This run uses the ASAP7 PDK with modified .lib files. The gates' delay, capacitance and power values were changed, so the results differ from those of the original ASAP7. The other PDK files (.lef, .gds, wire RC) are unchanged.

### src/rtl/cache_arbiter.sv
// cache_arbiter: shares one line-granular memory port between the I-cache miss
//   path and the D-cache miss/writeback path; round-robin on simultaneous requests.
// Latency: a request seen in IDLE drives the memory command the next cycle; the
//   client resp is combinational with pmem_resp. At least one IDLE cycle sits
//   between transactions.
// Backpressure: clients hold their request until their resp pulse. The granted
//   request is latched, so later client input changes are ignored until completion.
// Ports:
//   clk, rst               clock, synchronous active-high reset
//   i_pmem_*               I-cache side (read only)
//   d_pmem_*               D-cache side (read or writeback)
//   pmem_*                 physical memory port

module cache_arbiter #(
  parameter int ADDR_W = 32,
  parameter int LINE_W = 256
) (
  input  logic              clk,
  input  logic              rst,
  input  logic              i_pmem_read,
  input  logic [ADDR_W-1:0] i_pmem_address,
  output logic [LINE_W-1:0] i_pmem_rdata,
  output logic              i_pmem_resp,
  input  logic              d_pmem_read,
  input  logic              d_pmem_write,
  input  logic [ADDR_W-1:0] d_pmem_address,
  input  logic [LINE_W-1:0] d_pmem_wdata,
  output logic [LINE_W-1:0] d_pmem_rdata,
  output logic              d_pmem_resp,
  output logic              pmem_read,
  output logic              pmem_write,
  output logic [ADDR_W-1:0] pmem_address,
  output logic [LINE_W-1:0] pmem_wdata,
  input  logic [LINE_W-1:0] pmem_rdata,
  input  logic              pmem_resp
);

  typedef enum logic [1:0] {
    IDLE    = 2'd0,
    SERVE_I = 2'd1,
    SERVE_D = 2'd2
  } state_t;

  state_t              r_state;
  logic                r_last_d;   // 1: last grant went to D, 0: to I
  logic                r_read;
  logic                r_write;
  logic [ADDR_W-1:0]   r_addr;
  logic [LINE_W-1:0]   r_wdata;

  logic w_req_i;
  logic w_req_d;
  logic w_grant_d;

  assign w_req_i   = i_pmem_read;
  assign w_req_d   = d_pmem_read | d_pmem_write;
  // On a tie, serve whichever side did not get the previous grant.
  assign w_grant_d = w_req_d & (~w_req_i | ~r_last_d);

  always_ff @(posedge clk) begin
    if (rst) begin
      r_state  <= IDLE;
      r_last_d <= 1'b0;
      r_read   <= 1'b0;
      r_write  <= 1'b0;
      r_addr   <= '0;
      r_wdata  <= '0;
    end else begin
      case (r_state)
        IDLE: begin
          // A pmem_resp seen here is stale and deliberately ignored.
          if (w_req_i | w_req_d) begin
            r_last_d <= w_grant_d;
            if (w_grant_d) begin
              r_state <= SERVE_D;
              r_addr  <= d_pmem_address;
              // Read and write together is treated as a writeback.
              r_write <= d_pmem_write;
              r_read  <= ~d_pmem_write;
              r_wdata <= d_pmem_write ? d_pmem_wdata : '0;
            end else begin
              r_state <= SERVE_I;
              r_addr  <= i_pmem_address;
              r_write <= 1'b0;
              r_read  <= 1'b1;
              r_wdata <= '0;
            end
          end
        end
        SERVE_I, SERVE_D: begin
          if (pmem_resp) begin
            r_state <= IDLE;
            r_read  <= 1'b0;
            r_write <= 1'b0;
          end
        end
        default: begin
          r_state <= IDLE;
          r_read  <= 1'b0;
          r_write <= 1'b0;
        end
      endcase
    end
  end

  // Memory side comes only from latched state: no path from client inputs.
  assign pmem_read    = r_read;
  assign pmem_write   = r_write;
  assign pmem_address = r_addr;
  assign pmem_wdata   = r_wdata;

  // Data fans out to both clients; only the strobes are steered.
  assign i_pmem_rdata = pmem_rdata;
  assign d_pmem_rdata = pmem_rdata;
  assign i_pmem_resp  = (r_state == SERVE_I) & pmem_resp;
  assign d_pmem_resp  = (r_state == SERVE_D) & pmem_resp;

endmodule

### config.mk
export PLATFORM = asap7
export DESIGN_NAME = cache_arbiter
export DESIGN_NICKNAME = d
export VERILOG_FILES = /design/src/rtl/cache_arbiter.sv
export SDC_FILE = /design/constraint.sdc
export NUM_CORES = 1
export LEC_CHECK = 0
export BC_NLDM_LIB_FILES = /design/modified/asap7sc7p5t_AO_RVT_FF_nldm_211120.lib /design/modified/asap7sc7p5t_INVBUF_RVT_FF_nldm_220122.lib /design/modified/asap7sc7p5t_OA_RVT_FF_nldm_211120.lib /design/modified/asap7sc7p5t_SIMPLE_RVT_FF_nldm_211120.lib /design/modified/asap7sc7p5t_SEQ_RVT_FF_nldm_220123.lib
export BUFFER_PORTS_ARGS = -buffer_cell BUFx2_ASAP7_75t_R
export CAP_MARGIN = 25
export CORE_AREA = 1 1 46.5 46.7
export CORNER = BC
export CTS_CLUSTER_SIZE = 28
export DETAILED_ROUTE_END_ITERATION = 8
export DIE_AREA = 0 0 47.5 47.7
export PLACE_DENSITY = 0.38
export SYNTH_ARGS = -nofsm -noshare
export SYNTH_HDL_FRONTEND = slang
export SYNTH_SLANG_ARGS = --single-unit
### constraint.sdc
# times in ps, capacitances in fF
create_clock -name clk -period 290 [get_ports clk]
set_input_delay 43.5 -clock clk [delete_from_list [all_inputs] [get_ports clk]]
set_output_delay 43.5 -clock clk [all_outputs]
set_load 0.5 [all_outputs]
### asap7_excerpts/config.mk
# From asap7/config.mk (excerpt)
# A value set with ?= is a default, which the design's own settings replace.
export DONT_USE_CELLS          = *x1p*_ASAP7* *xp*_ASAP7*
export DONT_USE_CELLS          += SDF* ICG*
export IO_PLACER_H             ?= M4
export IO_PLACER_V             ?= M5
export PLACE_DENSITY ?= 0.60
export MIN_ROUTING_LAYER       ?= M2
export MIN_CLK_ROUTING_LAYER   ?= M4
export MAX_ROUTING_LAYER       ?= M7
### asap7_excerpts/tech.lef
# From asap7/lef/asap7_tech_1x_201209.lef (excerpt)
LAYER M1
  TYPE ROUTING ;
  DIRECTION VERTICAL ;
  PITCH 0.036 ;
  WIDTH 0.018 ;
END M1
LAYER M2
  TYPE ROUTING ;
  DIRECTION HORIZONTAL ;
  WIDTH 0.018 ;
  PITCH 0.045 0.036 ;
END M2
LAYER M3
  TYPE ROUTING ;
  DIRECTION VERTICAL ;
  PITCH 0.036 ;
  WIDTH 0.018 ;
END M3
LAYER M4
  TYPE ROUTING ;
  DIRECTION HORIZONTAL ;
  PITCH 0.048 ;
  WIDTH 0.024 ;
END M4
LAYER M5
  TYPE ROUTING ;
  DIRECTION VERTICAL ;
  PITCH 0.048 ;
  WIDTH 0.024 ;
END M5
LAYER M6
  TYPE ROUTING ;
  DIRECTION HORIZONTAL ;
  PITCH 0.064 ;
  WIDTH 0.032 ;
END M6
LAYER M7
  TYPE ROUTING ;
  DIRECTION VERTICAL ;
  PITCH 0.064 ;
  WIDTH 0.032 ;
  TYPE ROUTING ;
  DIRECTION VERTICAL ;
END M7
# From asap7/lef/asap7sc7p5t_28_R_1x_220121a.lef (excerpt)
SITE asap7sc7p5t
  CLASS CORE ;
  SIZE 0.054 BY 0.270 ;
END asap7sc7p5t
### asap7_excerpts/setRC.tcl
# From asap7/setRC.tcl (excerpt)
# kohm/um and fF/um, for estimates until the routed wires are extracted.
set_layer_rc -layer M2 -resistance 4.62311E-02 -capacitance 1.84542E-01
set_layer_rc -layer M3 -resistance 3.63251E-02 -capacitance 1.53955E-01
set_layer_rc -layer M4 -resistance 2.03083E-02 -capacitance 1.89434E-01
set_layer_rc -layer M5 -resistance 1.93005E-02 -capacitance 1.71593E-01
set_layer_rc -layer M6 -resistance 1.18619E-02 -capacitance 1.76146E-01
set_layer_rc -layer M7 -resistance 1.25311E-02 -capacitance 1.47030E-01
set_wire_rc -signal -resistance 3.23151E-02 -capacitance 1.73323E-01
set_wire_rc -clock -resistance 5.13971E-02 -capacitance 1.44549E-01
### asap7_excerpts/modified/cells.lib
/* Modified .lib (not the original ASAP7 values) */
/* Excerpt of the modified library that the flow read. It holds, for a selection of cell families,
   the type with the most instances after synthesis of the first run. Some cells of the worst setup
   path after layout of the first run are included. Some of that path's arcs have their delay table,
   with only the index points near the path's slews and loads. Of an arc's conditions, only those
   that set its delay on the path are kept. The other tables are samples, cut to their first index
   points. All files have the units and conditions of the first. Other cells, attributes and tables
   are omitted. */
/* /design/modified/asap7sc7p5t_AO_RVT_FF_nldm_211120.lib (modified) */
library (asap7sc7p5t_AO_RVT_FF_nldm_211120) {
  delay_model : table_lookup;
  capacitive_load_unit (1,ff);
  leakage_power_unit : "1pW";
  time_unit : "1ps";
  voltage_unit : "1V";
  input_threshold_pct_fall : 50;
  input_threshold_pct_rise : 50;
  nom_voltage : 0.77;
  output_threshold_pct_fall : 50;
  output_threshold_pct_rise : 50;
  slew_lower_threshold_pct_fall : 10;
  slew_lower_threshold_pct_rise : 10;
  slew_upper_threshold_pct_fall : 90;
  slew_upper_threshold_pct_rise : 90;
  lu_table_template (delay_template_7x7_x1) {
    variable_1 : input_net_transition;
    variable_2 : total_output_net_capacitance;
  }
  power_lut_template (power_template_7x7_x1) {
    variable_1 : input_transition_time;
    variable_2 : total_output_net_capacitance;
  }
  cell (AO22x1_ASAP7_75t_R) {
    area : 0.13122;
    leakage_power () {
      value : 87.6907;
    }
    pin (Y) {
      direction : output;
      function : "(A1 * A2) + (B1 * B2)";
      timing () {
        related_pin : "B1";
        timing_sense : positive_unate;
        timing_type : combinational;
        when : "(!A1 * A2 * B2)";
        cell_fall (delay_template_7x7_x1) {
          index_1 ("20, 40, 80");
          index_2 ("0.72, 1.44");
          values ( \
            "22.463, 24.8038", \
            "27.6652, 30.0832", \
            "34.9541, 37.4638" \
          );
        }
      }
      internal_power () {
        related_pin : "B2";
        when : "(!A1 * !A2 * B1)";
        rise_power (power_template_7x7_x1) {
          index_1 ("5, 10, 20");
          index_2 ("0.72, 1.44, 2.88");
          values ( \
            "0.252668, 0.262999, 0.274209", \
            "0.244095, 0.253824, 0.265168", \
            "0.2365, 0.243006, 0.252232" \
          );
        }
      }
    }
    pin (A1) {
      direction : input;
      capacitance : 0.485692;
      rise_capacitance : 0.485692;
      fall_capacitance : 0.485418;
    }
    pin (A2) {
      direction : input;
      capacitance : 0.527779;
      rise_capacitance : 0.521299;
      fall_capacitance : 0.527779;
    }
    pin (B1) {
      direction : input;
      capacitance : 0.514199;
      rise_capacitance : 0.514199;
      fall_capacitance : 0.508124;
    }
    pin (B2) {
      direction : input;
      capacitance : 0.545371;
      rise_capacitance : 0.545371;
      fall_capacitance : 0.544696;
    }
  }
}
/* /design/modified/asap7sc7p5t_INVBUF_RVT_FF_nldm_220122.lib (modified) */
library (asap7sc7p5t_INVBUF_RVT_FF_nldm_211120) {
  lu_table_template (delay_template_7x7_x1) {
    variable_1 : input_net_transition;
    variable_2 : total_output_net_capacitance;
  }
  power_lut_template (power_template_7x7_x1) {
    variable_1 : input_transition_time;
    variable_2 : total_output_net_capacitance;
  }
  cell (BUFx2_ASAP7_75t_R) {
    area : 0.0729;
    leakage_power () {
      value : 68.7131;
    }
    pin (Y) {
      direction : output;
      function : "A";
      timing () {
        related_pin : "A";
        timing_sense : positive_unate;
        timing_type : combinational;
        cell_fall (delay_template_7x7_x1) {
          index_1 ("5, 10, 20");
          index_2 ("1.44, 2.88, 5.76");
          values ( \
            "17.4136, 20.2872, 25.2473", \
            "19.5429, 22.4186, 27.3407", \
            "23.6062, 26.4932, 31.4188" \
          );
        }
      }
      internal_power () {
        related_pin : "A";
        rise_power (power_template_7x7_x1) {
          index_1 ("5, 10");
          index_2 ("1.44, 2.88");
          values ( \
            "0.319936, 0.334536", \
            "0.310359, 0.323073" \
          );
        }
      }
    }
    pin (A) {
      direction : input;
      capacitance : 0.859793;
      rise_capacitance : 0.859793;
      fall_capacitance : 0.859292;
    }
  }
  cell (BUFx6f_ASAP7_75t_R) {
    area : 0.1458;
    pin (Y) {
      direction : output;
      function : "A";
      timing () {
        related_pin : "A";
        timing_sense : positive_unate;
        timing_type : combinational;
        cell_fall (delay_template_7x7_x1) {
          index_1 ("20, 40, 80, 160");
          index_2 ("11.52, 23.04, 46.08");
          values ( \
            "27.0335, 33.3377, 45.3866", \
            "33.0538, 39.494, 51.585", \
            "41.5783, 48.2438, 60.3793", \
            "53.4409, 60.3893, 72.6106" \
          );
        }
      }
    }
    pin (A) {
      direction : input;
      capacitance : 1.98641;
      rise_capacitance : 1.98641;
      fall_capacitance : 1.98113;
    }
  }
  cell (INVx1_ASAP7_75t_R) {
    area : 0.04374;
    leakage_power () {
      value : 22.5052;
    }
    pin (Y) {
      direction : output;
      function : "!A";
      timing () {
        related_pin : "A";
        timing_sense : negative_unate;
        timing_type : combinational;
        cell_rise (delay_template_7x7_x1) {
          index_1 ("5, 10");
          index_2 ("0.72, 1.44");
          values ( \
            "4.94214, 6.82132", \
            "6.34855, 8.42151" \
          );
        }
      }
    }
    pin (A) {
      direction : input;
      capacitance : 1.01874;
      rise_capacitance : 1.01868;
      fall_capacitance : 1.01874;
    }
  }
}
/* /design/modified/asap7sc7p5t_OA_RVT_FF_nldm_211120.lib (modified) */
library (asap7sc7p5t_OA_RVT_FF_nldm_211120) {
  lu_table_template (delay_template_7x7_x1) {
    variable_1 : input_net_transition;
    variable_2 : total_output_net_capacitance;
  }
  cell (OA211x2_ASAP7_75t_R) {
    area : 0.11664;
    leakage_power () {
      value : 83.5012;
    }
    pin (Y) {
      direction : output;
      function : "(A1 * B * C) + (A2 * B * C)";
      timing () {
        related_pin : "B";
        timing_sense : positive_unate;
        timing_type : combinational;
        when : "(A1 * A2 * C)";
        cell_fall (delay_template_7x7_x1) {
          index_1 ("10, 20, 40");
          index_2 ("11.52, 23.04");
          values ( \
            "38.897, 51.7517", \
            "41.8291, 54.6821", \
            "48.1519, 60.8551" \
          );
        }
      }
    }
    pin (A1) {
      direction : input;
      capacitance : 0.784691;
      rise_capacitance : 0.778127;
      fall_capacitance : 0.784691;
    }
    pin (A2) {
      direction : input;
      capacitance : 0.827108;
      rise_capacitance : 0.826597;
      fall_capacitance : 0.827108;
    }
    pin (B) {
      direction : input;
      capacitance : 0.633675;
      rise_capacitance : 0.633675;
      fall_capacitance : 0.623922;
    }
    pin (C) {
      direction : input;
      capacitance : 0.648528;
      rise_capacitance : 0.648528;
      fall_capacitance : 0.636756;
    }
  }
}
/* /design/modified/asap7sc7p5t_SIMPLE_RVT_FF_nldm_211120.lib (modified) */
library (asap7sc7p5t_SIMPLE_RVT_FF_nldm_250407) {
  lu_table_template (delay_template_7x7) {
    variable_1 : input_net_transition;
    variable_2 : total_output_net_capacitance;
  }
  cell (AND2x2_ASAP7_75t_R) {
    area : 0.08748;
    cell_leakage_power : 63.0588;
    leakage_power () {
      value : 63.0588;
    }
    pin (Y) {
      direction : output;
      function : "(A * B)";
      timing () {
        related_pin : "A";
        timing_sense : positive_unate;
        timing_type : combinational;
        cell_fall (delay_template_7x7) {
          index_1 ("20, 40");
          index_2 ("2.88, 5.76");
          values ( \
            "18.3207, 21.5111", \
            "22.774, 26.0339" \
          );
        }
      }
      timing () {
        related_pin : "B";
        timing_sense : positive_unate;
        timing_type : combinational;
        cell_fall (delay_template_7x7) {
          index_1 ("5, 10");
          index_2 ("1.44, 2.88, 5.76");
          values ( \
            "11.5614, 13.4233, 16.5942", \
            "12.9243, 14.7864, 17.9602" \
          );
        }
      }
    }
    pin (A) {
      direction : input;
      capacitance : 0.706909;
      rise_capacitance : 0.706909;
      fall_capacitance : 0.692795;
    }
    pin (B) {
      direction : input;
      capacitance : 0.721264;
      rise_capacitance : 0.720174;
      fall_capacitance : 0.721264;
    }
  }
  cell (NAND2x1_ASAP7_75t_R) {
    area : 0.08748;
    cell_leakage_power : 51.116;
    leakage_power () {
      value : 51.116;
    }
    pin (Y) {
      direction : output;
      function : "(!A) + (!B)";
      timing () {
        related_pin : "A";
        timing_sense : negative_unate;
        timing_type : combinational;
        cell_rise (delay_template_7x7) {
          index_1 ("5, 10, 20");
          index_2 ("0.72, 1.44");
          values ( \
            "10.4692, 13.1722", \
            "12.6819, 15.4011", \
            "16.5973, 19.8327" \
          );
        }
      }
    }
    pin (A) {
      direction : input;
      capacitance : 1.5861;
      rise_capacitance : 1.5861;
      fall_capacitance : 1.53661;
    }
    pin (B) {
      direction : input;
      capacitance : 1.58841;
      rise_capacitance : 1.58604;
      fall_capacitance : 1.58841;
    }
  }
  cell (NOR2x1_ASAP7_75t_R) {
    area : 0.08748;
    cell_leakage_power : 40.8269;
    leakage_power () {
      value : 40.8269;
    }
    pin (Y) {
      direction : output;
      function : "(!A * !B)";
      timing () {
        related_pin : "A";
        timing_sense : negative_unate;
        timing_type : combinational;
        cell_rise (delay_template_7x7) {
          index_1 ("5, 10");
          index_2 ("0.72, 1.44");
          values ( \
            "8.16867, 10.443", \
            "9.63594, 11.9828" \
          );
        }
      }
    }
    pin (A) {
      direction : input;
      capacitance : 1.5579;
      rise_capacitance : 1.50543;
      fall_capacitance : 1.5579;
    }
    pin (B) {
      direction : input;
      capacitance : 1.57899;
      rise_capacitance : 1.57899;
      fall_capacitance : 1.57619;
    }
  }
  cell (OR2x2_ASAP7_75t_R) {
    area : 0.08748;
    cell_leakage_power : 104.663;
    leakage_power () {
      value : 104.663;
    }
    pin (Y) {
      direction : output;
      function : "(A) + (B)";
      timing () {
        related_pin : "A";
        timing_sense : positive_unate;
        timing_type : combinational;
        cell_rise (delay_template_7x7) {
          index_1 ("5, 10");
          index_2 ("1.44, 2.88");
          values ( \
            "16.4263, 19.1348", \
            "18.2211, 20.9226" \
          );
        }
      }
    }
    pin (A) {
      direction : input;
      capacitance : 0.654496;
      rise_capacitance : 0.640123;
      fall_capacitance : 0.654496;
    }
    pin (B) {
      direction : input;
      capacitance : 0.652128;
      rise_capacitance : 0.652128;
      fall_capacitance : 0.651477;
    }
  }
}
/* /design/modified/asap7sc7p5t_SEQ_RVT_FF_nldm_220123.lib (modified) */
library (asap7sc7p5t_SEQ_RVT_FF_nldm_220123) {
  lu_table_template (delay_template_7x7) {
    variable_1 : input_net_transition;
    variable_2 : total_output_net_capacitance;
  }
  power_lut_template (passive_power_template_7x1) {
    variable_1 : input_transition_time;
  }
  cell (DFFHQNx1_ASAP7_75t_R) {
    area : 0.2916;
    leakage_power () {
      value : 215.498;
    }
    pin (QN) {
      direction : output;
      function : "IQN";
      timing () {
        related_pin : "CLK";
        timing_sense : non_unate;
        timing_type : rising_edge;
        cell_fall (delay_template_7x7) {
          index_1 ("5, 10, 20");
          index_2 ("1.44, 2.88");
          values ( \
            "48.3152, 56.1134", \
            "50.3781, 58.1783", \
            "54.0447, 61.8366" \
          );
        }
      }
    }
    pin (CLK) {
      direction : input;
      capacitance : 0.610752;
      rise_capacitance : 0.605415;
      fall_capacitance : 0.610752;
      internal_power () {
        when : "(!D * !QN)";
        fall_power (passive_power_template_7x1) {
          index_1 ("5, 10, 20");
          values ( \
            "0.883225, 0.876096, 0.86975" \
          );
        }
      }
    }
    pin (D) {
      direction : input;
      capacitance : 0.726979;
      rise_capacitance : 0.726979;
      fall_capacitance : 0.72453;
    }
    ff (IQN,IQNN) {
      clocked_on : "CLK";
      next_state : "!D";
    }
  }
}
(results with the modified .lib)
== Use of the excerpt's cells after synthesis of the first run ==
{| class="wikitable"
|+ Instances and area
! cell type !! count !! total area (um2)
|-
| BUFx2 || 607 || 44.250
|-
| INVx1 || 297 || 12.991
|-
| DFFHQNx1 || 293 || 85.439
|-
| AND2x2 || 259 || 22.657
|-
| AO22x1 || 256 || 33.592
|-
| OA211x2 || 67 || 7.815
|-
| NAND2x1 || 32 || 2.799
|-
| BUFx6f || 2 || 0.292
|-
| NOR2x1 || 1 || 0.087
|-
| OR2x2 || 1 || 0.087
|-
| types not in the excerpt (7) || 56 || 5.599
|-
| all cells || 1871 || 215.609
|}

== Cell delays on the worst setup path of the routed design of the first run ==
Extracted parasitics: loads include the wires, and delays are computed at the effective capacitance, not at the whole load.

* Kind: register to register
* Clock arrival at the launching flip-flop: 100.0 ps

{| class="wikitable"
|+ Arcs
! cell type !! pins !! edge in and out !! wire delay to the input (ps) !! slew at the input (ps) !! fanout !! load capacitance (fF) !! cell delay (ps)
|-
| DFFHQNx1 || CLK->QN || rise->fall || 0.0 || 19.4 || 2 || 1.87 || 56.1
|-
| AND2x2 || A->Y || fall->fall || 0.2 || 27.0 || 3 || 4.16 || 21.0
|-
| OA211x2 || B->Y || fall->fall || 0.6 || 12.5 || 14 || 16.13 || 42.9
|-
| BUFx6f || A->Y || fall->fall || 3.7 || 47.9 || 10 || 15.05 || 31.5
|-
| BUFx6f || A->Y || fall->fall || 14.5 || 50.8 || 24 || 16.84 || 35.8
|-
| AO22x1 || B1->Y || fall->fall || 5.8 || 32.4 || 1 || 1.02 || 26.7
|-
| BUFx2 || A->Y || fall->fall || 0.1 || 10.3 || 1 || 0.87 || 18.5
|-
| AND2x2 || B->Y || fall->fall || 0.1 || 7.2 || 1 || 0.78 || 11.3
|}

* Arrival: 368.7 ps
* Required time: 381.0 ps
* Slack: 12.3 ps

(results with the modified .lib)
==> impl_metrics.toml, run 1 <==
[run_status]
outcome = "finished, final reports clean"

[final_layout]
fin_area_um2 = 309
area_of_combinational_cells_with_multiple_inputs_um2 = 71.1
final_cell_mix = "BUFx2_ASAP7_75t_R, INVx1_ASAP7_75t_R, DFFHQNx1_ASAP7_75t_R"
num-nets-final = 3417
layout.cells.most_common = "BUFx2_ASAP7_75t_R"
num_antenna_cells = 0
final_core_utilization = 0.150
flow.area_growth_from_synthesis_pct = 43.1
fill_cells = 8623
count_of_non_filler_cells_in_the_finished_layout = 3268
final-seq-area_um2 = 85.4
final_layout_size_suffix_gt1_frac = 0.677

[logic_synthesis]
synthesis.instances = 1871
synth_compound_area_frac = 0.209
synth.distinct_cells = 17
seq_area_frac_synth = 0.396
yosysTopAreaCell = "DFFHQNx1_ASAP7_75t_R"
netlist_top_cells_area = "DFFHQNx1_ASAP7_75t_R, BUFx2_ASAP7_75t_R, AO22x1_ASAP7_75t_R"
synth-xor-area-share = 0
synthesis.area_um2 = 216
synthDominantCellAreaShare = 0.396
synth_warn = 1
syn_avg_cell_area_um2 = 0.115
synth_fp_nets = 2453
post_synth_and_or_nand_nor_area_fraction = 0.120
synth-adder-area-share = 0
synth_comb_area_leader = "buffers and inverters"
postSynthRegisterBits = 293

[floorplan]
die_x_um = 47.5
row_cnt = 168
floorplan.io_pins = 1386
die_height_um = 47.7
start_util = 0.105
design.core.area_mm2 = 0.00206
die_area_mm2 = 0.00227

[worst_setup_path]
timing.critical_path.to_type = "flip-flop"
worst_ep_arrival_time_ps = 369
critical_path.startpoint_type = "flip-flop"
critical_path_peak_fanout = 24
critical-path-max-stage-delay_ps = 56
critPathKind = "reg -> reg"
worst-r2r-setup-slack_ps = 12
cpMaxStageDelayCell = "DFFHQNx1_ASAP7_75t_R"
crit_required_ps = 381
worstPathCellList = "AND2x2 -> OA211x2 -> BUFx6f -> BUFx6f -> AO22x1 -> BUFx2 -> AND2x2"

[clocking]
cts_num_sinks = 293
cts_root_buf = "BUFx16f_ASAP7_75t_R"
cts_tree = "built"
cts_buffer_depth = 3
cts.htree.levels = 1
clkTransAtPathRegs_ps = 19
number_of_buffers_added_by_the_clock_tree_synthesis_step = 18
clkLatencyLatePin_ps = 100

[route]
drt_first_pass_iters = 4
drt_iter0_drc = 235
vias_post_dr = 19750
antenna_violating_nets_post_route = 0
routed_wire_length_per_instance_um = 3.57
post_drt_via_cell_ratio = 6.04
route.final.wire_length_mm = 11.7
drt_drc = 0

[sta]
slew_viol_final = 0
postLayoutSetupSlackWorst_ps = 12.3
fin_crit_ps = 278
max_slew.worst_pin.slew_ps = 130
highest_clock_rate_mhz = 3600
hold_violations = 0
rsz0062_at_grt = "yes"
worst_clock_skew_ps = 12.1
period_share = 0.958
maxSlewHeadroom = 0.594
hold_slack_ps = 4.40
timing.final.setup_violations = 0

[grt]
grt_start_max_net_pins = 53
grt_pass1_vias = 16444
overflow = 0
grt_first_pass_wirelength_mm = 14.7
grt_usage = 0.0584

[power_and_ir_drop]
power.density_mw_per_mm2 = 19800
vdd_drop_max_v = 0.00649
leakage_nw = 179

[placement]
dpl-instance-area_um2 = 233
placedCellCount = 2338
port-buffer-count = 617
detailedPlacementHpwl_mm = 9.62
dpl_ws_ps = 23.3
globalplace.congestion = 0.545

[flow_run]
cap_viol_max_count = 0

[min_path]
hp-class = "in -> reg"
-- flip-flops by register name, indices dropped and copies added (netlist names) --
register      count
pmem_wdata      256
pmem_address     32
r_state           2
pmem_read         1
pmem_write        1
r_last_d          1
-- worst paths after layout --
| kind | cells past startpoint | start | to |
|---|---|---|---|
| max reg2reg | 7 | r_state[1] | pmem_wdata[132] |
| min reg2reg | 3 | pmem_wdata[174] | pmem_wdata[174] |
| max | 7 | r_state[1] | pmem_wdata[132] |
| min | 5 | d_pmem_wdata[145] | pmem_wdata[145] |
-- critical path: cells and delay by family (launching register included) --
| family | cells | cell delay, ps |
|---|---|---|
| AO/OA/AOI/OAI | 2 | 70 |
| buffers and inverters | 3 | 86 |
| flip-flops | 1 | 56 |
| AND/OR/NAND/NOR | 2 | 32 |
-- per-layer routing --
layer	vias to the layer above	global-route usage	wire [um]
M4	808	0.0514	1910
M1	7329	-	-
M7	-	0	3
M3	1220	0.0877	4130
M2	9925	0.116	4300
M6	26	0.0245	480
M5	442	0.0239	848
-- synthesized netlist by cell type, drive strengths merged --
cell type	count
AO21	34
AO22	256
OA21	2
OAI21	2
AO32	3
DFFHQN	293
INV	297
AND2	259
NOR2	1
OR2	1
BUF	621
AND3	3
OA211	67
NAND2	32
-- through the flow --
stage	setup TNS [ps]	power, mW
floorplan	0	3.23
global placement	0	3.52
detailed placement	0	3.51
CTS	-5.50	5.94
global route	-1.39	6.29
finish	0	6.09
-- power by group --
group          switching (mW)  internal (mW)
Clock                   0.806           1.34
Combinational           0.674           1.14
Sequential             0.0678           2.07
-- repair_timing --
| item | 4_1_cts | 5_1_grt |
|---|---|---|
| hold buffers | 475 | 421 |
| endpoints found under the hold margin | 293 | 154 |
| cloned | 0 | 0 |
| endpoints found under the setup margin | 2 | 3 |
| resized for setup | 3 | 0 |
| setup buffers | 2 | 0 |
-- cell type report --
class / instances / area share
Inverter: 297 / 0.0422
Multi-Input combinational cell: 660 / 0.230
Tap cell: 421 / 0.0398
Clock buffer: 22 / 0.0285
Timing Repair Buffer: 1565 / 0.377
Sequential cell: 293 / 0.277
Clock inverter: 10 / 0.00473
-- cell families after synthesis --
kind of cell           Yosys count
flip-flops                     293
AND/OR/NAND/NOR                296
buffers and inverters          918
AO/OA/AOI/OAI                  364
(Power assumes the default switching activity.)
==> run 2: changes to the inputs <==
==> config.mk (replaced) <==
export PLATFORM = asap7
export DESIGN_NAME = cache_arbiter
export DESIGN_NICKNAME = d
export VERILOG_FILES = /design/src/rtl/cache_arbiter.sv
export SDC_FILE = /design/constraint.sdc
export NUM_CORES = 1
export LEC_CHECK = 0
export ABC_CLOCK_PERIOD_IN_PS = 290
export BC_NLDM_LIB_FILES = /design/modified/asap7sc7p5t_AO_RVT_FF_nldm_211120.lib /design/modified/asap7sc7p5t_INVBUF_RVT_FF_nldm_220122.lib /design/modified/asap7sc7p5t_OA_RVT_FF_nldm_211120.lib /design/modified/asap7sc7p5t_SIMPLE_RVT_FF_nldm_211120.lib /design/modified/asap7sc7p5t_SEQ_RVT_FF_nldm_220123.lib
export BUFFER_PORTS_ARGS = -buffer_cell BUFx2_ASAP7_75t_R
export CAP_MARGIN = 25
export CORE_AREA = 1 1 45.9 46.1
export CORNER = BC
export CTS_BUF_LIST = BUFx16f_ASAP7_75t_R
export CTS_CLUSTER_SIZE = 28
export DETAILED_ROUTE_END_ITERATION = 8
export DIE_AREA = 0 0 46.9 47.1
export PLACE_DENSITY = 0.39
export SYNTH_ARGS = -nofsm -noshare
export SYNTH_HDL_FRONTEND = slang
export SYNTH_SLANG_ARGS = --single-unit
(results with the modified .lib)
==> impl_metrics.toml, run 2 (same netlist as run 1, synthesis figures left out) <==
[run_status]
outcome = "finished, final reports clean"

[floorplan]
die_area_mm2 = 0.00221
die_x_um = 46.9
die_height_um = 47.1
row_cnt = 166
start_util = 0.107
floorplan.io_pins = 1386
design.core.area_mm2 = 0.00201

[sta]
slew_viol_final = 0
rsz0062_at_grt = "no"
hold_violations = 0
maxSlewHeadroom = 0.632
max_slew.worst_pin.slew_ps = 118
timing.final.setup_violations = 0
setup-tns-final_ps = 0
period_share = 0.955
highest_clock_rate_mhz = 3610
fin_crit_ps = 277
worst_clock_skew_ps = 7.24

[route]
drt_iter0_drc = 251
drt_first_pass_iters = 4
m3_wirelength_from_detailed_routing_mm = 4.25
routed-wl-m4_mm = 1.88
drt_drc = 0
post_drt_via_cell_ratio = 6.24
routed_wire_length_per_instance_um = 3.74
vias_post_dr = 19625
route.final.wire_length_mm = 11.8
wirelength_m2_mm = 4.34
route.top_layer_used = "M7"
antenna_violating_nets_post_route = 0

[power_and_ir_drop]
power.density_mw_per_mm2 = 18400
totalPowerFinal_mw = 5.47
vdd_drop_max_v = 0.00675
leakage_nw = 172
p_switching_mw = 1.47
share_seq_of_total_power = 0.390
power.share.clock = 0.293
power_switching_share = 0.268
combinationalPowerShare = 0.317
internal-power_mw = 4.00

[grt]
grt_pass1_vias = 16636
grt_usage = 0.0604
grt_first_pass_wirelength_mm = 14.8
overflow = 0
grt_start_max_net_pins = 50

[final_layout]
final_layout_size_suffix_gt1_frac = 0.663
fin_area_um2 = 297
num_antenna_cells = 0
final_cell_mix = "BUFx2_ASAP7_75t_R, INVx1_ASAP7_75t_R, DFFHQNx1_ASAP7_75t_R"
fill_cells = 8261
num-nets-final = 3302
layout.cells.most_common = "BUFx2_ASAP7_75t_R"
flow.area_growth_from_synthesis_pct = 37.6
max_ffs_per_register = 256

[worst_setup_path]
worstSetupPathDepth = 7
timing.critical_path.to_type = "flip-flop"
crit_required_ps = 367
delay_heaviest_family_cp = "buffers and inverters"
critPathKind = "reg -> reg"
worst_r2r_path_depth = 7
timing.critical_path.mode_cell = "AND2x2_ASAP7_75t_R"
crit-reg2reg-capture = "pmem_wdata[122]"
critical-path-max-stage-delay_ps = 56
worstPathCellList = "AND2x2 -> OAI21x1 -> BUFx3 -> BUFx6f -> AO22x1 -> BUFx2 -> AND2x2"
worst_ep_arrival_time_ps = 354
cpMaxStageDelayCell = "DFFHQNx1_ASAP7_75t_R"
critPathBufInv = 3
worst-r2r-setup-slack_ps = 13
critical_path.startpoint_type = "flip-flop"
timing.rr.start = "r_state[1]"
critical_path_peak_fanout = 30

[clocking]
number_of_buffers_added_by_the_clock_tree_synthesis_step = 17
cts.htree.levels = 1
cts_tree = "built"
cts_num_sinks = 293
cts_root_buf = "BUFx16f_ASAP7_75t_R"
clkTransAtPathRegs_ps = 23
cts_buffer_depth = 3
clkLatencyLatePin_ps = 87

[min_path]
hp-class = "in -> reg"
hold_path.startpoint = "d_pmem_wdata[151]"
holdPathEnd = "pmem_wdata[151]"
worst_hold_path_depth = 5

[flow_run]
cap_viol_max_count = 0

[placement]
dpl-instance-area_um2 = 233
port-buffer-count = 617
globalplace.congestion = 0.558
detailedPlacementHpwl_mm = 9.69
[run 2: cell count changes in the layout (fill, tap and decap cells not counted), moves of 3 or more]
cell / delta
BUFx16f_ASAP7_75t_R: +16
BUFx2_ASAP7_75t_R: -116
BUFx24_ASAP7_75t_R: -17
INVx1_ASAP7_75t_R: +3
[run 2: worst max path at each step]
stage	startpoint	to	slack, ps
final	r_state[1]	pmem_wdata[122]	13
after global routing	r_state[1]	pmem_wdata[192]	5
after CTS	r_state[0]	pmem_wdata[122]	8
after detailed placement	i_pmem_read	pmem_wdata[114]	11
after global placement	i_pmem_read	pmem_wdata[122]	14
after floorplan	r_state[1]	pmem_wdata[227]	57
[run 2: per-layer routing]
layer / global-route usage / vias up
M5: 0.0191 / 482
M4: 0.0518 / 818
M3: 0.0942 / 1265
M6: 0.0282 / 45
M2: 0.120 / 9918
M1: - / 7097
M7: 0.00137 / -
[run 2: timing repair]
| item | in CTS | in global routing |
|---|---|---|
| setup buffers | 0 | 7 |
| resized for setup | 0 | 2 |
| hold buffers | 474 | 301 |
| endpoints found under the setup margin | 0 | 35 |
| endpoints found under the hold margin | 292 | 144 |
[run 2: through the flow]
step           std cells  setup slack, ps  utilization  hold slack [ps]
2_1_floorplan       1871             57.4            -             53.1
3_3_place_gp        2334             13.5        0.116             58.5
3_5_place_dp        2334             11.5        0.116             59.4
4_1_cts             2837             7.77        0.136            -43.5
5_1_grt             3146             4.92        0.148           -0.236
6_report            3146             13.0        0.148             6.74
[run 2: power groups by stage]
stage	Clock, mW	Combinational (mW)	Sequential [mW]
after detailed placement	0	1.32	2.21
after floorplan	0	1.02	2.20
after global routing	1.68	1.82	2.14
after global placement	0	1.32	2.21
after CTS	1.65	1.61	2.13
final	1.60	1.73	2.13
[run 2: cell type report]
class	instances	area, um2	share of cell area
tap	416	12.1	0.0409
inverter	297	13.0	0.0439
multi-input combinational	660	71.1	0.239
sequential	293	85.4	0.288
timing repair buffer	1451	108	0.365
clock inverter	10	0.671	0.00226
clock buffer	19	6.09	0.0205
[run 2: worst reg2reg max path, stage by stage, from the launching register on]
cell and delay [ps]:
DFFHQNx1_ASAP7_75t_R 56, AND2x2_ASAP7_75t_R 21, OAI21x1_ASAP7_75t_R 12, BUFx3_ASAP7_75t_R 37, BUFx6f_ASAP7_75t_R 42, AO22x1_ASAP7_75t_R 68, BUFx2_ASAP7_75t_R 19, AND2x2_ASAP7_75t_R 12
==> run 3: changes to the inputs <==
--- a/config.mk
+++ b/config.mk
@@ -16,6 +16,8 @@
 export DETAILED_ROUTE_END_ITERATION = 8
 export DIE_AREA = 0 0 46.9 47.1
 export PLACE_DENSITY = 0.39
+export RECOVER_POWER = 50
+export SKIP_CTS_REPAIR_TIMING = 1
 export SYNTH_ARGS = -nofsm -noshare
 export SYNTH_HDL_FRONTEND = slang
 export SYNTH_SLANG_ARGS = --single-unit
(results with the modified .lib)
==> impl_metrics.toml, run 3 (same netlist as run 1, synthesis figures left out) <==
[final_layout]
count_of_non_filler_cells_in_the_finished_layout = 2837
final-seq-area_um2 = 85.4
flow.area_growth_from_synthesis_pct = 27.0
area_of_combinational_cells_with_multiple_inputs_um2 = 71.1
final_layout_size_suffix_gt1_frac = 0.619
final_cell_mix = "BUFx2_ASAP7_75t_R, INVx1_ASAP7_75t_R, DFFHQNx1_ASAP7_75t_R"
layout.cells.most_common = "BUFx2_ASAP7_75t_R"
num_antenna_cells = 0
fill_cells = 8094
max_ffs_per_register = 256
fin_area_um2 = 274
final_core_utilization = 0.136
num-nets-final = 2993

[grt]
grt_first_pass_wirelength_mm = 14.2
grt_usage = 0.0591
overflow = 0
grt_pass1_vias = 14029
grt_start_max_net_pins = 50

[power_and_ir_drop]
leakage_nw = 160
vdd_drop_max_v = 0.00675
totalPowerFinal_mw = 5.26
power.density_mw_per_mm2 = 19200

[sta]
setup-tns-final_ps = 0
postLayoutSetupSlackWorst_ps = 17.1
hold_slack_ps = -26.3
worst_clock_skew_ps = 7.09
timing.final.setup_violations = 0
hold_violations = 87
max_slew.worst_pin.slew_ps = 121
slew_viol_final = 0
fin_crit_ps = 273
rsz0062_at_grt = "no"
maxSlewHeadroom = 0.623
highest_clock_rate_mhz = 3660
period_share = 0.941

[placement]
placedCellCount = 2334
globalplace.congestion = 0.558
dpl_ws_ps = 11.5
dpl-instance-area_um2 = 233
port-buffer-count = 617
detailedPlacementHpwl_mm = 9.69

[clocking]
cts_num_sinks = 293
cts_tree = "built"
cts_root_buf = "BUFx16f_ASAP7_75t_R"
clkLatencyLatePin_ps = 87
clkTransAtPathRegs_ps = 23
cts.htree.levels = 1
number_of_buffers_added_by_the_clock_tree_synthesis_step = 17
cts_buffer_depth = 3

[route]
post_drt_via_cell_ratio = 6.36
antenna_violating_nets_post_route = 0
vias_post_dr = 18032
drt_drc = 0
drt_first_pass_iters = 4
drt_iter0_drc = 315
routed_wire_length_per_instance_um = 4.08
route.final.wire_length_mm = 11.6

[floorplan]
floorplan.io_pins = 1386
die_area_mm2 = 0.00221
die_height_um = 47.1
design.core.area_mm2 = 0.00201
row_cnt = 166
die_x_um = 46.9
start_util = 0.107

[worst_setup_path]
critical-path-max-stage-delay_ps = 56
delay_heaviest_family_cp = "buffers and inverters"
critPathBufInv = 4
cpMaxStageDelayCell = "DFFHQNx1_ASAP7_75t_R"
worstPathCellList = "AND2x2 -> OAI21x1 -> BUFx2 -> BUFx2 -> BUFx3 -> AO22x1 -> BUFx2 -> AND2x2"
crit_required_ps = 367
timing.critical_path.mode_cell = "BUFx2_ASAP7_75t_R"
critPathKind = "reg -> reg"
timing.critical_path.to_type = "flip-flop"
critical_path_peak_fanout = 16
critical_path.startpoint_type = "flip-flop"
worst_ep_arrival_time_ps = 350

[min_path]
hp-class = "in -> reg"

[run_status]
outcome = "finished with violations"
failing_checks = "negative hold slack"

[flow_run]
cap_viol_max_count = 0
run 3: tightest hold or removal path, delay by kind of cell:
kind	cells	cell delay, ps
and+or+nand+nor	1	11
buffers and inverters	1	15
AOI/OAI and AO/OA	1	14
run 3: layout make-up:
type	count	share of cell area
sequential	293	0.312
timing repair buffer	1142	0.312
multi-input combinational	660	0.260
inverter	297	0.0475
tap	416	0.0443
clock buffer	19	0.0223
clock inverter	10	0.00245
run 3: per-layer routing:
metal	routed length (um)	GRT usage
M5	761	0.0229
M2	4290	0.114
M6	543	0.0273
M3	4060	0.0873
M4	1900	0.0573
M7	11	0.000350
run 3: worst paths after layout:
| path | start | endpoint | slack, ps | depth (start not counted) |
|---|---|---|---|---|
| worst max-delay path | r_state[1] | pmem_wdata[243] | 17 | 8 |
| worst min-delay path | d_pmem_wdata[158] | pmem_wdata[158] | -26 | 3 |
| worst max register to register | r_state[1] | pmem_wdata[243] | 17 | 8 |
| worst min register to register | pmem_write | pmem_write | 59 | 2 |
run 3: where the power goes:
part           leakage, nW  switching, mW  internal (mW)
clock                 5.19          0.729          0.872
combinational         86.5          0.615          0.912
sequential            68.3         0.0679           2.07
